**config.mk**
```make
export PLATFORM = asap7
export DESIGN_NAME = pipeline_stall_ctrl_flat
export DESIGN_NICKNAME = d
export VERILOG_FILES = /design/src/rtl/pipeline_stall_ctrl_pkg.sv /design/src/rtl/pipeline_stall_ctrl_if.sv /design/src/rtl/pipeline_stall_ctrl_load_use.sv /design/src/rtl/pipeline_stall_ctrl.sv /design/src/flat_wrapper.sv
export SDC_FILE = /design/constraint.sdc
export NUM_CORES = 1
export LEC_CHECK = 0
export BUFFER_PORTS_ARGS = -buffer_cell BUFx2_ASAP7_75t_R
export CAP_MARGIN = 30
export CELL_PAD_IN_SITES_DETAIL_PLACEMENT = 0
export CELL_PAD_IN_SITES_GLOBAL_PLACEMENT = 1
export CORE_MARGIN = 1.5
export CORE_UTILIZATION = 33
export CORNER = BC
export DETAILED_ROUTE_END_ITERATION = 10
export PLACE_DENSITY = 0.86
export SKIP_CTS_REPAIR_TIMING = 1
export SLEW_MARGIN = 25
export SYNTH_ARGS = -nofsm -noshare
export SYNTH_HDL_FRONTEND = slang
export SYNTH_HIERARCHICAL = 1
export SYNTH_MINIMUM_KEEP_SIZE = 0
export SYNTH_SLANG_ARGS = --single-unit
```
**constraint.sdc**
```tcl
# times in ps, capacitances in fF
create_clock -name clk -period 188 [get_ports clk]
set_input_delay 0 -clock clk [delete_from_list [all_inputs] [get_ports clk]]
set_output_delay 0 -clock clk [all_outputs]
set_load 3 [all_outputs]
```
**src/rtl/pipeline_stall_ctrl_pkg.sv**
```systemverilog
// Shared types and constants for the pipeline stall/flush controller.
// The optional stall counter is enabled by PIPELINE_STALL_CTRL_PERF_EN.
package pipe_ctrl_pkg;

  typedef enum logic {
    ST_RUN = 1'b0,
    ST_MC  = 1'b1
  } state_t;

  localparam int MC_CNT_W      = 4;
  localparam int REG_ADDR_ZERO = 0;

endpackage

```
**src/rtl/pipeline_stall_ctrl_if.sv**
```systemverilog
// Pipeline <-> stall controller signal bundle; master = pipeline, slave = controller.
// Adds stall_cycles when PIPELINE_STALL_CTRL_PERF_EN is defined.
interface pipeline_stall_ctrl_if #(
    parameter int REG_ADDR_W = 5
);
    import pipe_ctrl_pkg::*;

    // No handshake: every control is level-sampled each clk cycle and every
    // output is valid in the same cycle as the inputs that produced it.
    logic [REG_ADDR_W-1:0] id_rs1;
    logic [REG_ADDR_W-1:0] id_rs2;
    logic                  id_uses_rs1;
    logic                  id_uses_rs2;
    logic [REG_ADDR_W-1:0] ex_rd;
    logic                  ex_reg_write;
    logic                  ex_mem_read;
    logic                  ex_mc_start;
    logic                  branch_taken;
    logic                  ext_stall;

    logic                  pc_we;
    logic                  if_id_we;
    logic                  id_ex_we;
    logic                  ex_mem_we;
    logic                  mem_wb_we;
    logic                  if_id_flush;
    logic                  id_ex_flush;
    logic                  ex_mem_flush;
    logic                  mc_busy;
    state_t                dbg_state;
`ifdef PIPELINE_STALL_CTRL_PERF_EN
    logic [31:0]           stall_cycles;
`endif

    modport master (
        output id_rs1, id_rs2, id_uses_rs1, id_uses_rs2, ex_rd, ex_reg_write,
               ex_mem_read, ex_mc_start, branch_taken, ext_stall,
        input  pc_we, if_id_we, id_ex_we, ex_mem_we, mem_wb_we,
               if_id_flush, id_ex_flush, ex_mem_flush, mc_busy, dbg_state
`ifdef PIPELINE_STALL_CTRL_PERF_EN
        , input stall_cycles
`endif
    );

    modport slave (
        input  id_rs1, id_rs2, id_uses_rs1, id_uses_rs2, ex_rd, ex_reg_write,
               ex_mem_read, ex_mc_start, branch_taken, ext_stall,
        output pc_we, if_id_we, id_ex_we, ex_mem_we, mem_wb_we,
               if_id_flush, id_ex_flush, ex_mem_flush, mc_busy, dbg_state
`ifdef PIPELINE_STALL_CTRL_PERF_EN
        , output stall_cycles
`endif
    );

endinterface

```
**src/rtl/pipeline_stall_ctrl_load_use.sv**
```systemverilog
// Combinational load-use hazard compare between the ID sources and the EX load.
module load_use_detect
    import pipe_ctrl_pkg::*;
#(
    parameter int REG_ADDR_W = 5
) (
    input  logic [REG_ADDR_W-1:0] id_rs1,
    input  logic [REG_ADDR_W-1:0] id_rs2,
    input  logic                  id_uses_rs1,
    input  logic                  id_uses_rs2,
    input  logic [REG_ADDR_W-1:0] ex_rd,
    input  logic                  ex_reg_write,
    input  logic                  ex_mem_read,
    output logic                  hazard
);

    logic rd_live;
    logic src_match;

    // x0 is hard-wired zero, so a load targeting it never creates a dependency.
    assign rd_live   = ex_mem_read && ex_reg_write &&
                       (ex_rd != REG_ADDR_W'(REG_ADDR_ZERO));
    assign src_match = (id_uses_rs1 && (id_rs1 == ex_rd)) ||
                       (id_uses_rs2 && (id_rs2 == ex_rd));
    assign hazard    = rd_live && src_match;

endmodule

```
**src/rtl/pipeline_stall_ctrl.sv**
```systemverilog
// Stall/flush controller for the five-stage pipeline: load-use, multi-cycle EX,
// branch squash, external freeze. PIPELINE_STALL_CTRL_PERF_EN adds stall_cycles.
module pipeline_stall_ctrl
    import pipe_ctrl_pkg::*;
#(
    parameter int REG_ADDR_W = 5,
    parameter int MC_LAT     = 4
) (
    input logic                 clk,
    input logic                 nReset,
    pipeline_stall_ctrl_if.slave ctl
);

    localparam bit                    MC_EN   = (MC_LAT > 1);
    localparam logic [MC_CNT_W-1:0]   MC_LOAD = MC_CNT_W'(MC_EN ? MC_LAT - 2 : 0);

    state_t              state;
    logic [MC_CNT_W-1:0] mc_cnt;
    logic                hazard;
    logic                mc_start;
    logic [4:0]          we;     // {pc, if_id, id_ex, ex_mem, mem_wb}
    logic [2:0]          flush;  // {if_id, id_ex, ex_mem}
    logic                busy;

    load_use_detect #(
        .REG_ADDR_W (REG_ADDR_W)
    ) u_load_use (
        .id_rs1       (ctl.id_rs1),
        .id_rs2       (ctl.id_rs2),
        .id_uses_rs1  (ctl.id_uses_rs1),
        .id_uses_rs2  (ctl.id_uses_rs2),
        .ex_rd        (ctl.ex_rd),
        .ex_reg_write (ctl.ex_reg_write),
        .ex_mem_read  (ctl.ex_mem_read),
        .hazard       (hazard)
    );

    assign mc_start = MC_EN && ctl.ex_mc_start;

    always_ff @(posedge clk or negedge nReset) begin
        if (!nReset) begin
            state  <= ST_RUN;
            mc_cnt <= '0;
        end else if (!ctl.ext_stall) begin
            case (state)
                ST_RUN: begin
                    if (mc_start) begin
                        state  <= ST_MC;
                        mc_cnt <= MC_LOAD;
                    end
                end
                ST_MC: begin
                    if (mc_cnt == '0) begin
                        state <= ST_RUN;
                    end else begin
                        mc_cnt <= mc_cnt - MC_CNT_W'(1);
                    end
                end
                default: state <= ST_RUN;
            endcase
        end
    end

    always_comb begin
        we    = 5'b11111;
        flush = 3'b000;
        busy  = (state == ST_MC);
        if (ctl.ext_stall) begin
            we = 5'b00000;
        end else if (state == ST_MC) begin
            if (mc_cnt != '0) begin
                we = 5'b00001;
            end
        end else if (mc_start) begin
            // EX/MEM takes a bubble now so MEM/WB replays it while the front is held.
            we    = 5'b00011;
            flush = 3'b001;
            busy  = 1'b1;
        end else if (ctl.branch_taken) begin
            flush = 3'b110;
        end else if (hazard) begin
            we    = 5'b00111;
            flush = 3'b010;
        end
        if (!nReset) begin
            we    = 5'b00000;
            flush = 3'b000;
            busy  = 1'b0;
        end
    end

    assign ctl.pc_we        = we[4];
    assign ctl.if_id_we     = we[3];
    assign ctl.id_ex_we     = we[2];
    assign ctl.ex_mem_we    = we[1];
    assign ctl.mem_wb_we    = we[0];
    assign ctl.if_id_flush  = flush[2];
    assign ctl.id_ex_flush  = flush[1];
    assign ctl.ex_mem_flush = flush[0];
    assign ctl.mc_busy      = busy;
    assign ctl.dbg_state    = state;

`ifdef PIPELINE_STALL_CTRL_PERF_EN
    logic [31:0] stall_cnt;

    always_ff @(posedge clk or negedge nReset) begin
        if (!nReset) begin
            stall_cnt <= '0;
        end else if (!we[4] && (stall_cnt != 32'hFFFF_FFFF)) begin
            stall_cnt <= stall_cnt + 32'd1;
        end
    end

    assign ctl.stall_cycles = stall_cnt;
`endif

endmodule

```
**src/flat_wrapper.sv**
```systemverilog
// flat-port wrapper written by rule: the top's interface ports become plain ports
module pipeline_stall_ctrl_flat import pipe_ctrl_pkg::*;
#(
    parameter int REG_ADDR_W = 5,
    parameter int MC_LAT     = 4
)
  (clk, nReset, ctl_id_rs1, ctl_id_rs2, ctl_id_uses_rs1, ctl_id_uses_rs2, ctl_ex_rd, ctl_ex_reg_write, ctl_ex_mem_read, ctl_ex_mc_start, ctl_branch_taken, ctl_ext_stall, ctl_pc_we, ctl_if_id_we, ctl_id_ex_we, ctl_ex_mem_we, ctl_mem_wb_we, ctl_if_id_flush, ctl_id_ex_flush, ctl_ex_mem_flush, ctl_mc_busy, ctl_dbg_state);
  pipeline_stall_ctrl_if #(.REG_ADDR_W(REG_ADDR_W)) ctl_i ();
  input logic clk;
  input logic nReset;
  input wire logic [$bits(ctl_i.id_rs1)-1:0] ctl_id_rs1;
  input wire logic [$bits(ctl_i.id_rs2)-1:0] ctl_id_rs2;
  input wire logic [$bits(ctl_i.id_uses_rs1)-1:0] ctl_id_uses_rs1;
  input wire logic [$bits(ctl_i.id_uses_rs2)-1:0] ctl_id_uses_rs2;
  input wire logic [$bits(ctl_i.ex_rd)-1:0] ctl_ex_rd;
  input wire logic [$bits(ctl_i.ex_reg_write)-1:0] ctl_ex_reg_write;
  input wire logic [$bits(ctl_i.ex_mem_read)-1:0] ctl_ex_mem_read;
  input wire logic [$bits(ctl_i.ex_mc_start)-1:0] ctl_ex_mc_start;
  input wire logic [$bits(ctl_i.branch_taken)-1:0] ctl_branch_taken;
  input wire logic [$bits(ctl_i.ext_stall)-1:0] ctl_ext_stall;
  output wire logic [$bits(ctl_i.pc_we)-1:0] ctl_pc_we;
  output wire logic [$bits(ctl_i.if_id_we)-1:0] ctl_if_id_we;
  output wire logic [$bits(ctl_i.id_ex_we)-1:0] ctl_id_ex_we;
  output wire logic [$bits(ctl_i.ex_mem_we)-1:0] ctl_ex_mem_we;
  output wire logic [$bits(ctl_i.mem_wb_we)-1:0] ctl_mem_wb_we;
  output wire logic [$bits(ctl_i.if_id_flush)-1:0] ctl_if_id_flush;
  output wire logic [$bits(ctl_i.id_ex_flush)-1:0] ctl_id_ex_flush;
  output wire logic [$bits(ctl_i.ex_mem_flush)-1:0] ctl_ex_mem_flush;
  output wire logic [$bits(ctl_i.mc_busy)-1:0] ctl_mc_busy;
  output wire logic [$bits(ctl_i.dbg_state)-1:0] ctl_dbg_state;
  assign ctl_i.id_rs1 = ctl_id_rs1;
  assign ctl_i.id_rs2 = ctl_id_rs2;
  assign ctl_i.id_uses_rs1 = ctl_id_uses_rs1;
  assign ctl_i.id_uses_rs2 = ctl_id_uses_rs2;
  assign ctl_i.ex_rd = ctl_ex_rd;
  assign ctl_i.ex_reg_write = ctl_ex_reg_write;
  assign ctl_i.ex_mem_read = ctl_ex_mem_read;
  assign ctl_i.ex_mc_start = ctl_ex_mc_start;
  assign ctl_i.branch_taken = ctl_branch_taken;
  assign ctl_i.ext_stall = ctl_ext_stall;
  assign ctl_pc_we = ctl_i.pc_we;
  assign ctl_if_id_we = ctl_i.if_id_we;
  assign ctl_id_ex_we = ctl_i.id_ex_we;
  assign ctl_ex_mem_we = ctl_i.ex_mem_we;
  assign ctl_mem_wb_we = ctl_i.mem_wb_we;
  assign ctl_if_id_flush = ctl_i.if_id_flush;
  assign ctl_id_ex_flush = ctl_i.id_ex_flush;
  assign ctl_ex_mem_flush = ctl_i.ex_mem_flush;
  assign ctl_mc_busy = ctl_i.mc_busy;
  assign ctl_dbg_state = ctl_i.dbg_state;
  pipeline_stall_ctrl #(.REG_ADDR_W(REG_ADDR_W), .MC_LAT(MC_LAT)) u_core (.clk(clk), .nReset(nReset), .ctl(ctl_i));
endmodule
```
# Word-level counts from Yosys, hierarchy flattened
# Cells that the tools add are included.
# word_totals
input_bits	24
wordCells	41
out_inout_bits	10
ff_bits	5
# op_classes
eq_ne	4
n_reduce_logical	10
add_sub_neg	1
bitwise	2
muxes	22
# op_table
op	n
two-way mux 5 bit	7
two-way mux 3 bit	5
== test 5 bit	2
two-way mux 4 bit	2
case mux 4 bit (2 select lines)	1
logical AND 1 bit	5
two-way mux 1 bit	5
nonzero test 5 bit	1
logical NOT 4 bit	1
inequality test 2 bit, second input constant	2
nonzero test 4 bit	1
subtractor 4 x 1 -> 4 bit, second input constant	1
AND reduction 3 bit	1
two-way mux 2 bit	1
NOT 1 bit	2
case mux 1 bit (2 select lines)	1
logical OR 1 bit	1

# Logic depth before layout (Yosys ltp)
# Gate-level depths: netlist of run 1.
# depth
ltp_word	10
mapped_depth	8
mapped_depth_nobuf	7

# Cells and area by module
# The synthesis of run 1 kept the hierarchy.
# modules_own_cells
mod	n_inst	seq_area_each_um2	cells_per_inst	area_each_um2
pipeline_stall_ctrl	1	1.895	43	5.453
load_use_detect	1	0.000	17	2.406

# Least setup slack after synthesis of run 1
# OpenSTA, ideal clock, no wires.
# synth_timing
kind	flip-flop to output port
from	register u_core.state, in the netlist u_core/ctl.dbg_state
to	output ctl_pc_we
path_buffers	1
path_slack_ps	39.6
required_ps	188.0
stages_incl_launch_ff	6
t_arrival_ps	148.4
path_cell_list	DFFASRHQNx1 > INVx4 > NOR2x1 > OA21x2 > OA21x2 > BUFx2
# synth_via
elab_chain_cells	3
# synth_lines
item	line_no	source
from (decl)	pipeline_stall_ctrl.sv:17	state_t state;
from (signal assigned)	pipeline_stall_ctrl.sv:42	state <= ST_RUN;
from (signal assigned)	pipeline_stall_ctrl.sv:48	state <= ST_MC;
from (signal assigned)	pipeline_stall_ctrl.sv:54	state <= ST_RUN;
two-way mux 5 bit	pipeline_stall_ctrl.sv:70	end else if (state == ST_MC) begin
two-way mux 5 bit	pipeline_stall_ctrl.sv:68	if (ctl.ext_stall) begin
two-way mux 5 bit	pipeline_stall_ctrl.sv:85	if (!nReset) begin
to (decl)	flat_wrapper.sv:21	output wire logic [$bits(ctl_i.pc_we)-1:0] ctl_pc_we;
# Every way passes these cells.

# Worst setup path in the final report of run 1
# Ends and elaborated chain as after synthesis.

==> flow_summary.yaml, run 1 <==
run_status:
  outcome: "complete, no violations"
pwr:
  vdd_drop_max_v: 0.00744
  p_total_w: 0.000281
  p_leak_nw: 6.84
  powerDensity_nw_per_um2: 23700
global_routing:
  grt_first_pass_wirelength_microns: 307
  grt_overflow: 0
  grt_max_degree: 8
  first_global_vias: 729
  grt_util_all_layers: 0.0398
drt:
  wl_microns: 193
  ant_nets: 0
  viasPerCell: 5.20
  drt_iter0_drc: 6
  vias: 718
  avgRoutedWirePerCell_microns: 1.40
  drc: 0
  first_pass_iters: 2
clock_network:
  clock_path_buffers: 2
  cts_tree: "done"
  cts_buffers: 3
  path_clk_slew_ps: 9
  clock-root-buffer: "BUFx2"
  cts-htree-levels: 1
  clk_latency_ps: 26
  cts_sinks: 5
synthesis:
  syn_avg_cell_area_sq_um: 0.131
  synth-async-reset-ratio: 1.00
  ys_types: 25
  synth_cells: 60
  synth_warnings: 34
  netlist_area_sq_um: 7.86
  yosysSeqAreaShare: 0.241
  synthFlopType: "DFFASRHQNx1"
  ys_ff_latch: 5
die:
  die_area_sq_um: 62.1
  rows: 17
  die_height_microns: 7.88
  start_util: 0.352
  die_w_microns: 7.88
  core_sq_um: 22.3
  io_pins: 34
timing:
  fmax_ghz: 5.66
  finalClockSkew_ps: 1.30
  setup_violations: 0
  hold_viol_final: 0
  grt_setup_unrepaired: "false"
  worst_hold_slack_ps: 4.42
  fin_tns_setup_ps: 0
  min_period_over_period: 0.941
  relSlewSlack: 0.842
  slew_violations: 0
  worstMarginPinSlew_ps: 50.5
  fin_crit_ps: 177
final_layout:
  finalNetCount: 129
  drive_gt1_frac: 0.587
  fillers: 125
  final_cell_mix: "42 x BUFx2, 8 x XNOR2x1, 6 x OA21x2"
  final_common_cell: "BUFx2"
  antenna_cells: 0
  areaGrowthSynthToFinish_pct: 51.0
run:
  drv_cap: 0
worst_setup_path:
  cp.required_ps: 188
  path_class: "reg -> out"
  arrival_ps: 177
  start_kind: "flip-flop"
  worst-path-max-fanout: 7
  end_kind: "output port"
placement:
  io_buffers: 33
  place_hpwl_microns: 174
  gp_congestion: 0.491
worst_hold_path:
  hold_path.class: "in -> async"
==> state kept, by name, summed over array words and instances, names as in the netlist <==
register	flops
u_core/ctl.dbg_state	1
u_core/mc_cnt	4
==> per-layer routing <==
layer	wire length (microns)	global-route usage
M7	0	0
M5	37	0.0434
M4	19	0.0165
M6	0	0
M3	78	0.0666
M2	58	0.0737
==> worst paths after layout <==
| check | start | end | slack [ps] | depth (start not counted) |
|---|---|---|---|---|
| worst max-delay path | u_core/ctl.dbg_state$_DFFE_PN0N_ | ctl_pc_we | 11 | 5 |
| worst min register to register | u_core/mc_cnt[3]$_DFFE_PN0P_ | u_core/mc_cnt[3]$_DFFE_PN0P_ | 40 | 1 |
| max in group asynchronous | nReset | u_core/mc_cnt[0]$_DFFE_PN0P_ | 170 | 4 |
| min in group clk | ctl_ext_stall | u_core/ctl.dbg_state$_DFFE_PN0N_ | 7 | 3 |
| worst max register to register | u_core/ctl.dbg_state$_DFFE_PN0N_ | u_core/ctl.dbg_state$_DFFE_PN0N_ | 37 | 4 |
| worst min-delay path | nReset | u_core/mc_cnt[3]$_DFFE_PN0P_ | 4 | 4 |
==> Yosys cell counts, types with 2 or more instances <==
cell | n | area share
AND2x2 | 2 | 0.022
AND3x1 | 5 | 0.056
AND4x1 | 2 | 0.026
AND4x2 | 2 | 0.030
AO21x1 | 5 | 0.056
DFFASRHQNx1 | 5 | 0.24
INVx1 | 4 | 0.022
NOR2x1 | 3 | 0.033
OA211x2 | 2 | 0.030
OA21x2 | 6 | 0.078
OAI21x1 | 2 | 0.030
XNOR2x1 | 8 | 0.18
XNOR2x2 | 2 | 0.041
==> area by class of cell <==
type                            instances  area, sq um  area share
Clock buffer                            4        0.292      0.0246
Inverter                                6        0.321      0.0270
Multi-Input combinational cell         46         5.38       0.453
Sequential cell                         5         1.90       0.160
Tap cell                               34        0.991      0.0835
Tie cell                                5        0.219      0.0184
Timing Repair Buffer                   38         2.77       0.233
==> power by group <==
part / switching (W) / internal (W)
sequential: 0.0000277 / 0.0000540
clock: 0.0000172 / 0.0000279
combinational: 0.0000707 / 0.0000834
==> metrics by stage <==
step,area (sq um),setup WS (ps),utilization,cells
floorplan,8.03,39.6,-,64
global placement,11.2,38.0,0.503,129
detailed placement,11.2,38.6,0.503,129
CTS,11.5,11.1,0.516,133
global route,11.9,4.75,0.532,138
finish,11.9,11.2,0.532,138
==> cell families after synthesis <==
logic type,share of synthesized area
buffers and inverters,0.0686
xor gates and xnor gates,0.219
AOI/OAI and AO/OA,0.226
and+or+nand+nor,0.239
other,0.00557
DFF,0.241
==> critical path, stage by stage (launching register included) <==
cell	delay [ps]
DFFASRHQNx1	60
INVx4	16
NOR2x1	21
OA21x2	19
OA21x2	17
BUFx2	17
No activity file was read; power rests on OpenSTA's default activity.
==> inputs of run 2 (changes only) <==
ABC_AREA = 1   (was unset)
CORE_UTILIZATION = 36   (was 33)
==> flow_summary.yaml, run 2 <==
synthesis:
  yosysMostFrequentCell: "INVx1"
  synthFlopType: "DFFASRHQNx1"
  ys_types: 27
  synth_top_cells_by_count: "10 x INVx1, 9 x XOR2x1, 8 x NAND2x1"
  ys_ff_latch: 5
  synth_cells: 80
  yosysTopAreaCell: "DFFASRHQNx1"
  synth_top_area_share: 0.189
  yosys-top-cells-area: "DFFASRHQNx1 19%, XOR2x1 16%, AOI21x1 8.1%"
  netlist_area_sq_um: 10.0
  synth_warnings: 34
  synth-async-reset-ratio: 1.00
  yosysSeqAreaShare: 0.189
  syn_avg_cell_area_sq_um: 0.126
timing:
  hold_viol_final: 0
  fin_crit_ps: 167
  fmax_ghz: 5.98
  finalClockSkew_ps: 1.07
  slew_violations: 0
  worstMarginPinSlew_ps: 52.7
  min_period_over_period: 0.890
  relSlewSlack: 0.835
  fin_tns_setup_ps: 0
  setup_violations: 0
  worst_hold_slack_ps: 6.96
  grt_setup_unrepaired: "false"
clock_network:
  clock_path_buffers: 2
  cts_sinks: 5
  cts_buffers: 3
  cts-htree-levels: 1
  cts_tree: "done"
  clock-root-buffer: "BUFx2"
  path_clk_slew_ps: 9
  clk_latency_ps: 26
pwr:
  powerDensity_nw_per_um2: 24100
  cell_internal_pwr_w: 0.000166
  p_comb_frac: 0.635
  clockPowerShare: 0.131
  switchingPower_w: 0.000166
  p_leak_nw: 7.63
  swShare: 0.500
  seqPwrFrac: 0.234
  vdd_drop_max_v: 0.0105
global_routing:
  grt_max_degree: 9
  grt_first_pass_wirelength_microns: 343
  first_global_vias: 807
  grt_util_all_layers: 0.0382
  grt_overflow: 0
placement:
  place_hpwl_microns: 189
  placed_area_sq_um: 13.2
  io_buffers: 33
  gp_congestion: 0.514
die:
  die_height_microns: 8.28
  die_area_sq_um: 68.6
  start_util: 0.374
  die_w_microns: 8.28
  io_pins: 34
  core_sq_um: 26.9
  rows: 19
worst_setup_path:
  crit_buf_inv: 1
  arrival_ps: 167
  crit_family: "flip-flops"
  worst-path-stages: 5
  end_kind: "output port"
  reg2regPathDepth: 5
  cp_slowest_stage_delay_ps: 61
  worst_path_max_delay_cell: "DFFASRHQNx1"
  crit_chain: "NAND2x2 > OAI21x1 > AND2x2 > OA21x2 > BUFx2"
  path_class: "reg -> out"
  cp.required_ps: 188
  worst-path-max-fanout: 5
  start_kind: "flip-flop"
drt:
  avgRoutedWirePerCell_microns: 1.27
  first_pass_iters: 2
  ant_nets: 0
  drt_iter0_drc: 8
  wl_microns: 202
  drc: 0
  vias: 747
  viasPerCell: 4.70
run_status:
  outcome: "complete, no violations"
final_layout:
  final_common_cell: "BUFx2"
  fin_area_sq_um: 13.7
  final_cell_mix: "41 x BUFx2, 10 x INVx1, 9 x XOR2x1, 8 x NAND2x1"
  fillers: 146
  drive_gt1_frac: 0.455
  multi_input_area_sq_um: 6.79
  areaGrowthSynthToFinish_pct: 36.9
  finalNetCount: 146
  largest_reg_flops: 4
  regMostFlops: "u_core/mc_cnt"
  antenna_cells: 0
  register_area_sq_um: 1.90
worst_hold_path:
  hold_path.class: "in -> async"
run:
  drv_cap: 0
-- run 2: kinds of logic after synthesis --
| group | Yosys count | share of synthesized area |
|---|---|---|
| compound gates | 18 | 0.203 |
| buf+inv | 17 | 0.131 |
| other cells | 1 | 0.00435 |
| xor+xnor | 10 | 0.173 |
| simple gates | 29 | 0.300 |
| flops | 5 | 0.189 |
-- run 2: stage by stage --
| step | setup WS [ps] | util | cells | total power (W) |
|---|---|---|---|---|
| after floorplan | 46.3 | - | 84 | 0.000270 |
| after global placement | 43.8 | 0.490 | 151 | 0.000286 |
| after CTS | 20.5 | 0.501 | 155 | 0.000332 |
| after global routing | 15.0 | 0.512 | 159 | 0.000346 |
| final | 20.7 | 0.512 | 159 | 0.000331 |
| after detailed placement | 40.2 | 0.490 | 151 | 0.000288 |
-- run 2: tightest hold or removal path, delay by kind of cell --
family | cells | cell delay [ps]
buf+inv | 4 | 53
-- run 2: final timing paths --
check / from / end / slack [ps]
max: u_core/mc_cnt[1]$_DFFE_PN0P_ / ctl_if_id_we / 21
min: nReset / u_core/mc_cnt[1]$_DFFE_PN0P_ / 7
max reg2reg: u_core/mc_cnt[1]$_DFFE_PN0P_ / u_core/mc_cnt[2]$_DFFE_PN0P_ / 39
min reg2reg: u_core/mc_cnt[3]$_DFFE_PN0P_ / u_core/mc_cnt[3]$_DFFE_PN0P_ / 46
max in group asynchronous: nReset / u_core/mc_cnt[3]$_DFFE_PN0P_ / 169
min in group clk: ctl_ext_stall / u_core/mc_cnt[1]$_DFFE_PN0P_ / 11
-- run 2: layout make-up --
type                       instances  share of cell area
clock buffer                       4              0.0212
tap                               38              0.0806
tie                                5              0.0159
multi-input combinational         57               0.494
timing repair buffer              38               0.203
sequential                         5               0.138
inverter                          12              0.0477
-- run 2: power by group through the flow --
stage / sequential (W) / combinational [W] / clock (W)
3_5_place_dp: 0.0000781 / 0.000210 / 0
3_3_place_gp: 0.0000768 / 0.000209 / 0
5_1_grt: 0.0000788 / 0.000220 / 0.0000467
6_report: 0.0000776 / 0.000210 / 0.0000435
4_1_cts: 0.0000776 / 0.000211 / 0.0000440
2_1_floorplan: 0.0000657 / 0.000204 / 0
-- run 2: metal layers --
layer | wire length (microns) | up-vias | global-route usage
M2 | 59 | 372 | 0.0606
M1 | - | 314 | -
M7 | 0 | - | 0
M4 | 29 | 15 | 0.0294
M5 | 13 | 0 | 0.0220
M3 | 99 | 46 | 0.0760
M6 | 0 | 0 | 0
